[config.mk]
export PLATFORM = ihp-sg13g2
export DESIGN_NAME = ex_mem_flag_stage
export DESIGN_NICKNAME = d
export VERILOG_FILES = /design/src/rtl/ex_mem_flag_stage_pkg.sv /design/src/rtl/branch_cond_eval.sv /design/src/rtl/ex_mem_flag_stage.sv
export SDC_FILE = /design/constraint.sdc
export NUM_CORES = 1
export LEC_CHECK = 0
export BUFFER_PORTS_ARGS = -buffer_cell sg13g2_buf_2
export CORE_ASPECT_RATIO = 0.5
export CORE_MARGIN = 17
export CORE_UTILIZATION = 30
export DETAILED_ROUTE_END_ITERATION = 10
export GPL_TIMING_DRIVEN = 0
export PLACE_DENSITY = 0.57
export SYNTH_ARGS = -nofsm -noshare
export SYNTH_HDL_FRONTEND = slang
export SYNTH_SLANG_ARGS = --single-unit
[constraint.sdc]
create_clock -name clk -period 2.3 [get_ports clk]
set_input_delay 0.46 -clock clk [delete_from_list [all_inputs] [get_ports clk]]
set_output_delay 0.46 -clock clk [all_outputs]
set_load 0.1 [all_outputs]
[src/rtl/ex_mem_flag_stage_pkg.sv]
// Shared constants for the EX/MEM flag stage: condition codes, flag bit
// positions within the {Z,N,V} write-enable vector, and common enables.
package ex_mem_flag_stage_pkg;

  localparam logic [2:0] CC_NE  = 3'b000;
  localparam logic [2:0] CC_EQ  = 3'b001;
  localparam logic [2:0] CC_GT  = 3'b010;
  localparam logic [2:0] CC_LT  = 3'b011;
  localparam logic [2:0] CC_GE  = 3'b100;
  localparam logic [2:0] CC_LE  = 3'b101;
  localparam logic [2:0] CC_OV  = 3'b110;
  localparam logic [2:0] CC_UNC = 3'b111;

  localparam int unsigned FLAG_Z = 2;
  localparam int unsigned FLAG_N = 1;
  localparam int unsigned FLAG_V = 0;

  localparam logic [2:0] WE_ALL  = 3'b111;
  localparam logic [2:0] WE_Z    = 3'b100;
  localparam logic [2:0] WE_NONE = 3'b000;

endpackage

[src/rtl/branch_cond_eval.sv]
// Pure combinational decode of a 3-bit condition code against the
// effective Z/N/V flags.
module branch_cond_eval
  import ex_mem_flag_stage_pkg::*;
(
  input  logic [2:0] cond,
  input  logic       z,
  input  logic       n,
  input  logic       v,
  output logic       taken
);

  always_comb begin
    taken = 1'b0;
    unique case (cond)
      CC_NE:   taken = ~z;
      CC_EQ:   taken = z;
      CC_GT:   taken = ~z & ~n;
      CC_LT:   taken = n;
      CC_GE:   taken = z | ~n;
      CC_LE:   taken = z | n;
      CC_OV:   taken = v;
      CC_UNC:  taken = 1'b1;
      default: taken = 1'b0;
    endcase
  end

endmodule

[src/rtl/ex_mem_flag_stage.sv]
// EX/MEM pipeline register with the architectural Z/N/V flags, sticky
// overflow and flag-bypassed branch condition evaluation.
module ex_mem_flag_stage
  import ex_mem_flag_stage_pkg::*;
#(
  parameter int unsigned DW = 16,
  parameter int unsigned RW = 4
) (
  input  logic          clk,
  input  logic          rst,
  input  logic          stall,
  input  logic          flush,
  input  logic          ex_valid,
  input  logic [DW-1:0] ex_result,
  input  logic [DW-1:0] ex_store_data,
  input  logic [RW-1:0] ex_dst,
  input  logic          ex_regwrite,
  input  logic          ex_memread,
  input  logic          ex_memwrite,
  input  logic          ex_zr,
  input  logic          ex_neg,
  input  logic          ex_ov,
  input  logic [2:0]    ex_flag_we,
  input  logic [2:0]    br_cond,
  input  logic          clr_sticky,
  output logic          mem_valid,
  output logic          mem_regwrite,
  output logic          mem_memread,
  output logic          mem_memwrite,
  output logic [DW-1:0] mem_result,
  output logic [DW-1:0] mem_store_data,
  output logic [RW-1:0] mem_dst,
  output logic          flag_z,
  output logic          flag_n,
  output logic          flag_v,
  output logic          br_taken,
  output logic          ov_sticky
);

  logic       advance;
  logic [2:0] flag_upd;
  logic       eff_z, eff_n, eff_v;

  assign advance  = ~stall & ~flush;
  assign flag_upd = (advance & ex_valid) ? ex_flag_we : WE_NONE;

  // Flags written by the instruction in EX are forwarded to the branch unit
  // in the same cycle they are being captured.
  assign eff_z = flag_upd[FLAG_Z] ? ex_zr  : flag_z;
  assign eff_n = flag_upd[FLAG_N] ? ex_neg : flag_n;
  assign eff_v = flag_upd[FLAG_V] ? ex_ov  : flag_v;

  branch_cond_eval u_branch_cond_eval (
    .cond  (br_cond),
    .z     (eff_z),
    .n     (eff_n),
    .v     (eff_v),
    .taken (br_taken)
  );

  always_ff @(posedge clk) begin
    if (rst) begin
      mem_valid      <= 1'b0;
      mem_regwrite   <= 1'b0;
      mem_memread    <= 1'b0;
      mem_memwrite   <= 1'b0;
      mem_result     <= '0;
      mem_store_data <= '0;
      mem_dst        <= '0;
      flag_z         <= 1'b0;
      flag_n         <= 1'b0;
      flag_v         <= 1'b0;
      ov_sticky      <= 1'b0;
    end else begin
      if (flush) begin
        mem_valid      <= 1'b0;
        mem_regwrite   <= 1'b0;
        mem_memread    <= 1'b0;
        mem_memwrite   <= 1'b0;
        mem_result     <= '0;
        mem_store_data <= '0;
        mem_dst        <= '0;
      end else if (!stall) begin
        mem_valid      <= ex_valid;
        mem_regwrite   <= ex_regwrite & ex_valid;
        mem_memread    <= ex_memread & ex_valid;
        mem_memwrite   <= ex_memwrite & ex_valid;
        mem_result     <= ex_result;
        mem_store_data <= ex_store_data;
        mem_dst        <= ex_dst;
      end

      if (flag_upd[FLAG_Z]) flag_z <= ex_zr;
      if (flag_upd[FLAG_N]) flag_n <= ex_neg;
      if (flag_upd[FLAG_V]) flag_v <= ex_ov;

      // Set has priority over a coincident clear.
      if (flag_upd[FLAG_V] & ex_ov) begin
        ov_sticky <= 1'b1;
      end else if (clr_sticky) begin
        ov_sticky <= 1'b0;
      end
    end
  end

endmodule

Yosys cells after proc, flatten, opt, wreduce, memory -nomap -nowiden:

Index checks and enable logic that the tools add are counted.

* equal/unequal tests: 7
* multiplexer cells: 7
* bitwise operators: 13
* reduce and logical (&&, ||, !) cells: 3

Operator list (count)
* == test 3 bit, second input constant: 4
* case mux 1 bit (8 select lines): 1
* AND 1 bit: 7
* == test 3 x 2 -> 1 bit, second input constant: 2
* 2-to-1 mux 1 bit: 5
* NOT 1 bit: 4
* == test 3 x 1 -> 1 bit, second input constant: 1
* logical NOT 3 bit: 1
* 2-to-1 mux 3 bit: 1
* bitwise OR 1 bit: 2
* nonzero test 2 bit: 1
* OR reduction 2 bit: 1

* register bits: 44
* input port bits: 54
* output and inout port bits: 45
* word-level logic and storage cells: 41

Longest topological paths before layout:

Gate-level depths: netlist of the first run.

* word-level depth: 8
* depth in mapped cells: 5
* mapped depth without buffers: 5

Hierarchy:

Synthesis of the first run repeated with hierarchy kept, for this count alone.

* cell total of the unflattened synthesis: 206
* area total of the unflattened synthesis: 3599.7 um2

By module, submodules not included
* ex_mem_flag_stage: instances 1, cells each 195, area an instance 3492.6 um2
* branch_cond_eval: instances 1, cells each 11, area an instance 107.0 um2

Worst setup path after synthesis of the first run:

No wires, ideal clock.

* kind: input-to-output
* start: input stall
* end: output br_taken
* arrival: 1.348 ns
* path slack: 0.492 ns
* stages: 5
* path buffers: 0
* cell sequence: nand2b_2 > o21ai_1 > a21oi_1 > nor4_2 > mux2_1

* cells in the longest elaborated chain, start to end: 8

Ends and longest elaborated chain
* from (decl): line ex_mem_flag_stage.sv:11 `input logic stall,`
* NOT 1 bit (*): line ex_mem_flag_stage.sv:44 `assign advance = ~stall & ~flush;`
* AND 1 bit (*): line ex_mem_flag_stage.sv:44
* AND 1 bit (*): line ex_mem_flag_stage.sv:45 `assign flag_upd = (advance & ex_valid) ? ex_flag_we : WE_NONE;`
* 2-to-1 mux 3 bit (*): line ex_mem_flag_stage.sv:45
* 2-to-1 mux 1 bit
* NOT 1 bit (on tied branches): line branch_cond_eval.sv:18, branch_cond_eval.sv:20, branch_cond_eval.sv:16
* bitwise OR 1 bit or AND 1 bit (tied branches): line branch_cond_eval.sv:20, branch_cond_eval.sv:18
* case mux 1 bit (8 select lines) (*): line branch_cond_eval.sv:15 `unique case (cond)`
* to (decl): line ex_mem_flag_stage.sv:36 `output logic br_taken,`

Mark *: on every way between the ends. The rest lies on a longest branch, timed or not.

Worst setup path in the final report of the first run:

Same ends and word-level chain as after synthesis.

==> results.toml, run 1 <==
[layout]
area_growth_pct = 41.8
drive_gt1_share_pct = 28.9
final_area_mm2 = 0.00516
nNetsFinal = 432
diodes = 0
stdcell_count = 380
fillers = 761

[route]
ant_nets = 0
route.detailed.drc = 0
via_per_inst = 4.78
drt-pass1-iter-count = 4
routed-via-count = 1815
metal2_length_mm = 4.99
wl_mm = 8.55
drt_iter0_drc = 71
dr_wl_metal3_mm = 3.48
metal4WireLength_um = 84
wire_per_inst_um = 22.5

[clock_tree]
cts-resized-gates = 0
cts_hold_buf = 0
cts_sinks = 44
cts_made_buffers = 9
cts_setup_buffers = 0
clk_latency_ns = 0.17
root_buffer = "buf_8"
clkTransAtPathRegs_ns = 0.03
clockBufferDepth = 2
cts_tree = "built"
h-tree-depth = 3

[placed_design]
gp_congestion = 0.502
numPortBuffers = 98
place_area_mm2 = 0.00493
dp_hpwl_mm = 7.11
dpl.cell_count = 367

[global_route]
use_metal3_pct = 8.37
busiest_layer = "Metal2"
grtUsagemetal2_pct = 13.7
grt_pass1_vias = 1984
gr-usage-metal4_pct = 0.131
grt_use_total_pct = 5.38
grt_overflow_total = 0
antenna_found_initial = 0
grt_pass1_wl_mm = 12.8
grt_max_degree = 9

[worst_setup_path]
cp-end-kind = "output port"
timing.critical_path.buf_inv = 2
cpPeakStageDelay_ns = 0.19
crit_path_start_kind = "primary input"
cp_slowest_cell = "o21ai_1"
path_cells = "buf_2 > nand2b_2 > o21ai_1 > nand4_1 > mux2_1 > mux2_1 > buf_2"
arrival_ns = 1.51
r2r_start = "flag_v$_SDFF_PP0_"
crit_type = "in -> out"
cp_max_fo = 6
required_ns = 1.84
crit_start = "stall"
crit_family = "simple AND/OR/NAND/NOR gates"

[pwr]
internal-power_mw = 1.42
p_leak_nw = 428
ir_worst_vdd_mv = 2.66
power_switching_mw = 0.341
combPwrFrac_pct = 11.7
pwr-share-clk_pct = 27.6
p_per_area_mw_per_mm2 = 341
swShare_pct = 19.3
pwr-share-seq_pct = 60.7

[timing]
maxSlewViolCount = 0
slew_headroom_pct = 91.1
hold_ws_ns = 0.297
finalCriticalPeriod_ns = 1.97
drv_fanout = 0
skew_ns = 0
timing.fmax_mhz = 508
hold_violations = 0
rsz0062_at_grt = "no"
finalCritPeriodShare_pct = 85.5
finalSetupTns_ns = 0
tightest_slew_ns = 0.223
setup_viol = 0

[yosys]
ys_seq_area_share_pct = 59.2
synth_area_leaders = "dfrbpq_1, a21oi_1, nand2b_1, nand2_1, buf_1"
yosysWarnings = 1
post-synth-top-count-cell = "dfrbpq_1"
netlist_instances = 214
synthFlopType = "dfrbpq_1"
ys_ff_latch = 44
synth_cell_type_count = 22
synth.cell_area_mm2 = 0.00364
yosysTopAreaCell = "dfrbpq_1"
synthTopCellsByCount = "dfrbpq_1, a21oi_1, nand2_1"
syn_area_per_cell_um2 = 17.0
synth_top_area_share_pct = 59.2

[floorplanning]
coreArea_mm2 = 0.0117
pin_count = 99
row_count = 20
start_util_pct = 31.1
die_x_um = 190
tap_cells = 0
dieArea_mm2 = 0.0212
die_h_um = 112

[min_path]
hold_class = "reg -> reg"
min-delay-start = "mem_result[7]$_SDFFE_PP0N_"

[status]
status = "complete, no violations"

[job]
drv_cap = 0
[power by group through the flow]
stage,Combinational (mW),Clock (mW),Sequential (mW)
floorplan,0.0640,0,1.15
finish,0.207,0.486,1.07
global route,0.223,0.529,1.07
detailed placement,0.207,0,1.08
global placement,0.201,0,1.08
CTS,0.208,0.500,1.07
[cell families after synthesis]
| group | share of synthesized area (%) |
|---|---|
| simple gates | 23.5 |
| compound gates | 12.9 |
| flops | 59.2 |
| buf+inv | 3.19 |
| mux | 0.997 |
| other cells | 0.199 |
[tightest hold or removal path, cell delays in order, from the launching register on]
cell      delay, ns
dfrbpq_1       0.17
nand2_1        0.04
a21oi_1        0.05
[state kept, by name, indices dropped and copies added (netlist names)]
signal,count
mem_memread,1
mem_regwrite,1
flag_z,1
mem_result,16
mem_memwrite,1
mem_dst,4
flag_n,1
flag_v,1
mem_valid,1
ov_sticky,1
mem_store_data,16
[final timing paths]
path	end	slack [ns]	cells past startpoint
worst max register to register	flag_v$_SDFF_PP0_	1.72	4
worst max-delay path	br_taken	0.33	7
worst min register to register	mem_result[7]$_SDFFE_PP0N_	0.30	2
worst min-delay path	mem_result[7]$_SDFFE_PP0N_	0.30	2
[cells in the final DEF (no fill, tap or decap), drive strengths merged, types with 2 or more instances in the layout]
cell and instances:
nand4 3, o21ai 4, or2 2, inv 8
nor2 5, nand3 2, mux2 2, dfrbpq 44
nand2b 39, nor2b 4, tiehi 44, a21oi 43
a22oi 4, buf 132, nand2 39
[per-stage QoR]
step / total power, mW / worst slack (ns) / util [%]
floorplan: 1.21 / 0.492 / -
global placement: 1.28 / 0.340 / 41.3
finish: 1.76 / 0.332 / 44.0
global route: 1.82 / 0.254 / 44.0
CTS: 1.78 / 0.332 / 44.0
detailed placement: 1.29 / 0.338 / 42.0
[area by class of cell]
class | count | area (um^2) | area share [%]
Tie cell | 44 | 319 | 6.19
Inverter | 4 | 21.8 | 0.422
Buffer | 13 | 94.3 | 1.83
Clock inverter | 4 | 21.8 | 0.422
Clock buffer | 9 | 212 | 4.11
Multi-Input combinational cell | 152 | 1360 | 26.4
Timing Repair Buffer | 110 | 976 | 18.9
Sequential cell | 44 | 2160 | 41.8
[layer usage]
| layer | vias to the layer above | part of all wire (%) |
|---|---|---|
| Metal2 | 777 | 58 |
| Metal5 | - | 0 |
| Metal1 | 1027 | - |
| Metal3 | 11 | 41 |
| Metal4 | 0 | 0.98 |
Power figures use the tool's default switching activity.
==> inputs of run 2 (changes only) <==
- CELL_PAD_IN_SITES_DETAIL_PLACEMENT: default -> 1
- CELL_PAD_IN_SITES_GLOBAL_PLACEMENT: default -> 1
- PLACE_DENSITY: 0.57 -> 0.7
==> results.toml, run 2 (synthesis results as in run 1) <==
[status]
status = "complete, no violations"

[worst_setup_path]
cp_slowest_cell = "o21ai_1"
cp-end-kind = "output port"
r2r_slack_ns = 1.70
crit_type = "in -> out"
crit_path_start_kind = "primary input"
crit_family = "simple AND/OR/NAND/NOR gates"
cpPeakStageDelay_ns = 0.23
arrival_ns = 1.54
path_cells = "buf_2 > nand2b_2 > o21ai_1 > nand4_1 > mux2_1 > mux2_1 > buf_2"
r2r_end = "flag_v$_SDFF_PP0_"
timing.critical_path.buf_inv = 2
required_ns = 1.84
r2r_start = "flag_v$_SDFF_PP0_"
cp_max_fo = 6
r2r_cells = 4

[timing]
skew_ns = 0
rsz0062_at_grt = "no"
hold_ws_ns = 0.297
maxSlewViolCount = 0
finalSetupTns_ns = 0
timing.fmax_mhz = 500
drv_fanout = 0
finalCriticalPeriod_ns = 2.00
timing.final.ws_setup_ns = 0.299
tightest_slew_ns = 0.225
slew_headroom_pct = 91.0
hold_violations = 0
finalCritPeriodShare_pct = 87.0
setup_viol = 0

[route]
wl_mm = 9.30
wire_per_inst_um = 24.5
via_per_inst = 4.84
drt-pass1-iter-count = 4
routed-via-count = 1840
route.detailed.drc = 0
drt_iter0_drc = 54
ant_nets = 0

[clock_tree]
root_buffer = "buf_8"
cts_setup_buffers = 0
h-tree-depth = 3
cts-resized-gates = 0
clockBufferDepth = 2
clk_latency_ns = 0.17
cts_tree = "built"
clkTransAtPathRegs_ns = 0.03
cts_made_buffers = 9
cts_hold_buf = 0
cts_sinks = 44

[floorplanning]
tap_cells = 0
row_count = 20
start_util_pct = 31.1
die_x_um = 190
die_h_um = 112
coreArea_mm2 = 0.0117
pin_count = 99
dieArea_mm2 = 0.0212

[placed_design]
dp_hpwl_mm = 7.77
dpl.cell_count = 367
gp_congestion = 0.505
numPortBuffers = 98
pre_cts_slack_ns = 0.298
place_area_mm2 = 0.00493

[job]
drv_cap = 0

[pwr]
p_total_mw = 1.77
swShare_pct = 19.6
power_switching_mw = 0.347
internal-power_mw = 1.42
p_leak_nw = 397
combPwrFrac_pct = 11.8
p_per_area_mw_per_mm2 = 342
pwr-share-clk_pct = 27.8
pwr-share-seq_pct = 60.4
ir_worst_vdd_mv = 5.28

[min_path]
min-delay-start = "mem_result[7]$_SDFFE_PP0N_"
min_to = "mem_result[7]$_SDFFE_PP0N_"
hold_depth = 2
hold_class = "reg -> reg"

[layout]
diodes = 0
final_area_mm2 = 0.00516
stdcell_count = 380
fillers = 857
nNetsFinal = 432
area_growth_pct = 41.8
post-route-util_pct = 44.0
mostFrequentLayoutCells = "buf_2, dfrbpq_1, tiehi, a21oi_1, nand2_1"
drive_gt1_share_pct = 28.9
top_regs = "mem_result (16), mem_store_data (16), mem_dst (4)"
mostFrequentLayoutCell = "buf_2"

[global_route]
grt_max_degree = 9
grt_overflow_total = 0
grt_pass1_vias = 2057
grt_use_total_pct = 5.79
antenna_found_initial = 0
grt_pass1_wl_mm = 13.8
-- run 2: cell counts in the layout (fill, tap and decap cells not counted) --
No cell type changed its count.
-- run 2: layer usage --
metal / GRT usage (%) / vias up / wire length, um
Metal5: 0 / - / 0
Metal4: 0 / 0 / 18
Metal3: 8.44 / 2 / 3430
Metal2: 15.7 / 804 / 5850
Metal1: - / 1034 / -
-- run 2: cell type report --
class	count	area (um^2)	area share [%]
sequential	44	2160	41.8
multi-input combinational	152	1360	26.4
timing repair buffer	110	976	18.9
tie	44	319	6.19
clock buffer	9	212	4.11
buffer	13	94.3	1.83
clock inverter	4	21.8	0.422
inverter	4	21.8	0.422
-- run 2: how the worst max path moves through the flow --
stage                from  endpoint  slack [ns]  depth (start not counted)
floorplan           stall  br_taken        0.49                          5
global placement    stall  br_taken        0.35                          7
detailed placement  stall  br_taken        0.30                          7
CTS                 stall  br_taken        0.30                          7
global route        stall  br_taken        0.23                          7
finish              stall  br_taken        0.30                          7
-- run 2: power by group through the flow --
stage	clock network [mW]	logic, mW	registers [mW]
after floorplan	0	0.0640	1.15
after global placement	0	0.200	1.08
after detailed placement	0	0.209	1.08
after CTS	0.508	0.210	1.07
after global routing	0.537	0.224	1.07
final	0.491	0.208	1.07
-- run 2: worst min-delay path: cells and delay by family, from the launching register on --
kind | cells | cell delay (ns)
flip-flops | 1 | 0.17
AO/OA/AOI/OAI | 1 | 0.05
AND/OR/NAND/NOR | 1 | 0.04
==> inputs of run 3 (changes only) <==
- MAX_ROUTING_LAYER: default -> Metal4
==> results.toml, run 3 (synthesis results as in run 1) <==
[worst_setup_path]
crit_type = "in -> out"
cpPeakStageDelay_ns = 0.22
r2r_slack_ns = 1.71
r2r_end = "flag_v$_SDFF_PP0_"
crit_path_start_kind = "primary input"
r2r_start = "flag_v$_SDFF_PP0_"
path_cells = "buf_2 > nand2b_2 > o21ai_1 > nand4_1 > mux2_1 > mux2_1 > buf_2"
arrival_ns = 1.53
cp_slowest_cell = "o21ai_1"
required_ns = 1.84
r2r_cells = 4
cp_max_fo = 6
cp-end-kind = "output port"

[placed_design]
pre_cts_slack_ns = 0.298
gp_congestion = 0.627
dp_hpwl_mm = 7.77
numPortBuffers = 98
place_area_mm2 = 0.00493
dpl.cell_count = 367

[min_path]
hold_class = "reg -> reg"
min_to = "mem_result[10]$_SDFFE_PP0N_"
min-delay-start = "mem_result[10]$_SDFFE_PP0N_"
hold_depth = 2

[pwr]
internal-power_mw = 1.42
swShare_pct = 19.8
pwr-share-clk_pct = 27.9
pwr-share-seq_pct = 60.3
p_leak_nw = 397
p_per_area_mw_per_mm2 = 343
ir_worst_vdd_mv = 5.30
power_switching_mw = 0.350
combPwrFrac_pct = 11.8

[clock_tree]
h-tree-depth = 3
root_buffer = "buf_8"
cts_sinks = 44
cts-resized-gates = 0
cts_setup_buffers = 0
cts_hold_buf = 0
clkTransAtPathRegs_ns = 0.03
cts_tree = "built"
cts_made_buffers = 9
clk_latency_ns = 0.17
clockBufferDepth = 2

[floorplanning]
die_x_um = 190
coreArea_mm2 = 0.0117
die_h_um = 112
dieArea_mm2 = 0.0212
pin_count = 99
tap_cells = 0
row_count = 20
start_util_pct = 31.1

[route]
drt-pass1-iter-count = 4
via_per_inst = 4.84
routed-via-count = 1841
drt_iter0_drc = 46
route.detailed.drc = 0
wl_mm = 9.31
wire_per_inst_um = 24.5
ant_nets = 0

[global_route]
gr-usage-metal4_pct = 0
antenna_found_initial = 0
busiest_layer = "Metal2"
grtUsagemetal2_pct = 15.8
grt_max_degree = 9
use_metal3_pct = 8.42
grt_pass1_vias = 2079
grt_pass1_wl_mm = 13.9
grt_overflow_total = 0
grt_use_total_pct = 8.11

[timing]
timing.fmax_mhz = 502
finalCritPeriodShare_pct = 86.6
finalSetupTns_ns = 0
rsz0062_at_grt = "no"
hold_violations = 0
tightest_slew_ns = 0.224
finalCriticalPeriod_ns = 1.99
setup_viol = 0
slew_headroom_pct = 91.1
timing.final.ws_setup_ns = 0.308
drv_fanout = 0
maxSlewViolCount = 0
skew_ns = 0

[layout]
post-route-util_pct = 44.0
mostFrequentLayoutCells = "buf_2, dfrbpq_1, tiehi, a21oi_1, nand2_1"
final_area_mm2 = 0.00516
mostFrequentLayoutCell = "buf_2"
multiInputGateArea_mm2 = 0.00136
top_regs = "mem_result (16), mem_store_data (16), mem_dst (4)"
nNetsFinal = 432
diodes = 0
register_area_mm2 = 0.00216
drive_gt1_share_pct = 28.9
fillers = 857
area_growth_pct = 41.8
stdcell_count = 380

[job]
drv_cap = 0

[status]
status = "complete, no violations"
==> run 3: power groups by stage <==
stage | Sequential, mW | Combinational (mW) | Clock (mW)
final | 1.07 | 0.208 | 0.494
after global routing | 1.07 | 0.224 | 0.537
after CTS | 1.07 | 0.210 | 0.508
after detailed placement | 1.08 | 0.209 | 0
after global placement | 1.08 | 0.200 | 0
after floorplan | 1.15 | 0.0640 | 0
==> run 3: worst max-delay path, delay by kind of cell <==
family	cells	cell delay, ns
muxes	2	0.25
and+or+nand+nor	2	0.32
buffers and inverters	2	0.28
AOI/OAI and AO/OA	1	0.22
==> run 3: worst max path at each step <==
stage | slack, ns | end | depth (start not counted) | from
final | 0.31 | br_taken | 7 | stall
after global routing | 0.23 | br_taken | 7 | stall
after CTS | 0.30 | br_taken | 7 | stall
after detailed placement | 0.30 | br_taken | 7 | stall
after global placement | 0.35 | br_taken | 7 | stall
after floorplan | 0.49 | br_taken | 5 | stall
==> run 3: cell type report <==
type / count / share of cell area [%]
Buffer: 13 / 1.83
Sequential cell: 44 / 41.8
Inverter: 4 / 0.422
Multi-Input combinational cell: 152 / 26.4
Tie cell: 44 / 6.19
Clock inverter: 4 / 0.422
Clock buffer: 9 / 4.11
Timing Repair Buffer: 110 / 18.9
==> run 3: through the flow <==
step,hold WS (ns),power [mW]
5_1_grt,0.317,1.83
3_5_place_dp,0.292,1.29
6_report,0.301,1.77
4_1_cts,0.302,1.79
3_3_place_gp,0.285,1.28
2_1_floorplan,0.513,1.21
==> run 3: metal layers <==
metal	vias up	share of wire, %	wire length, um
Metal1	1030	-	-
Metal2	809	63	5900
Metal3	2	37	3410
Metal4	0	0.032	3
Metal5	-	0	0
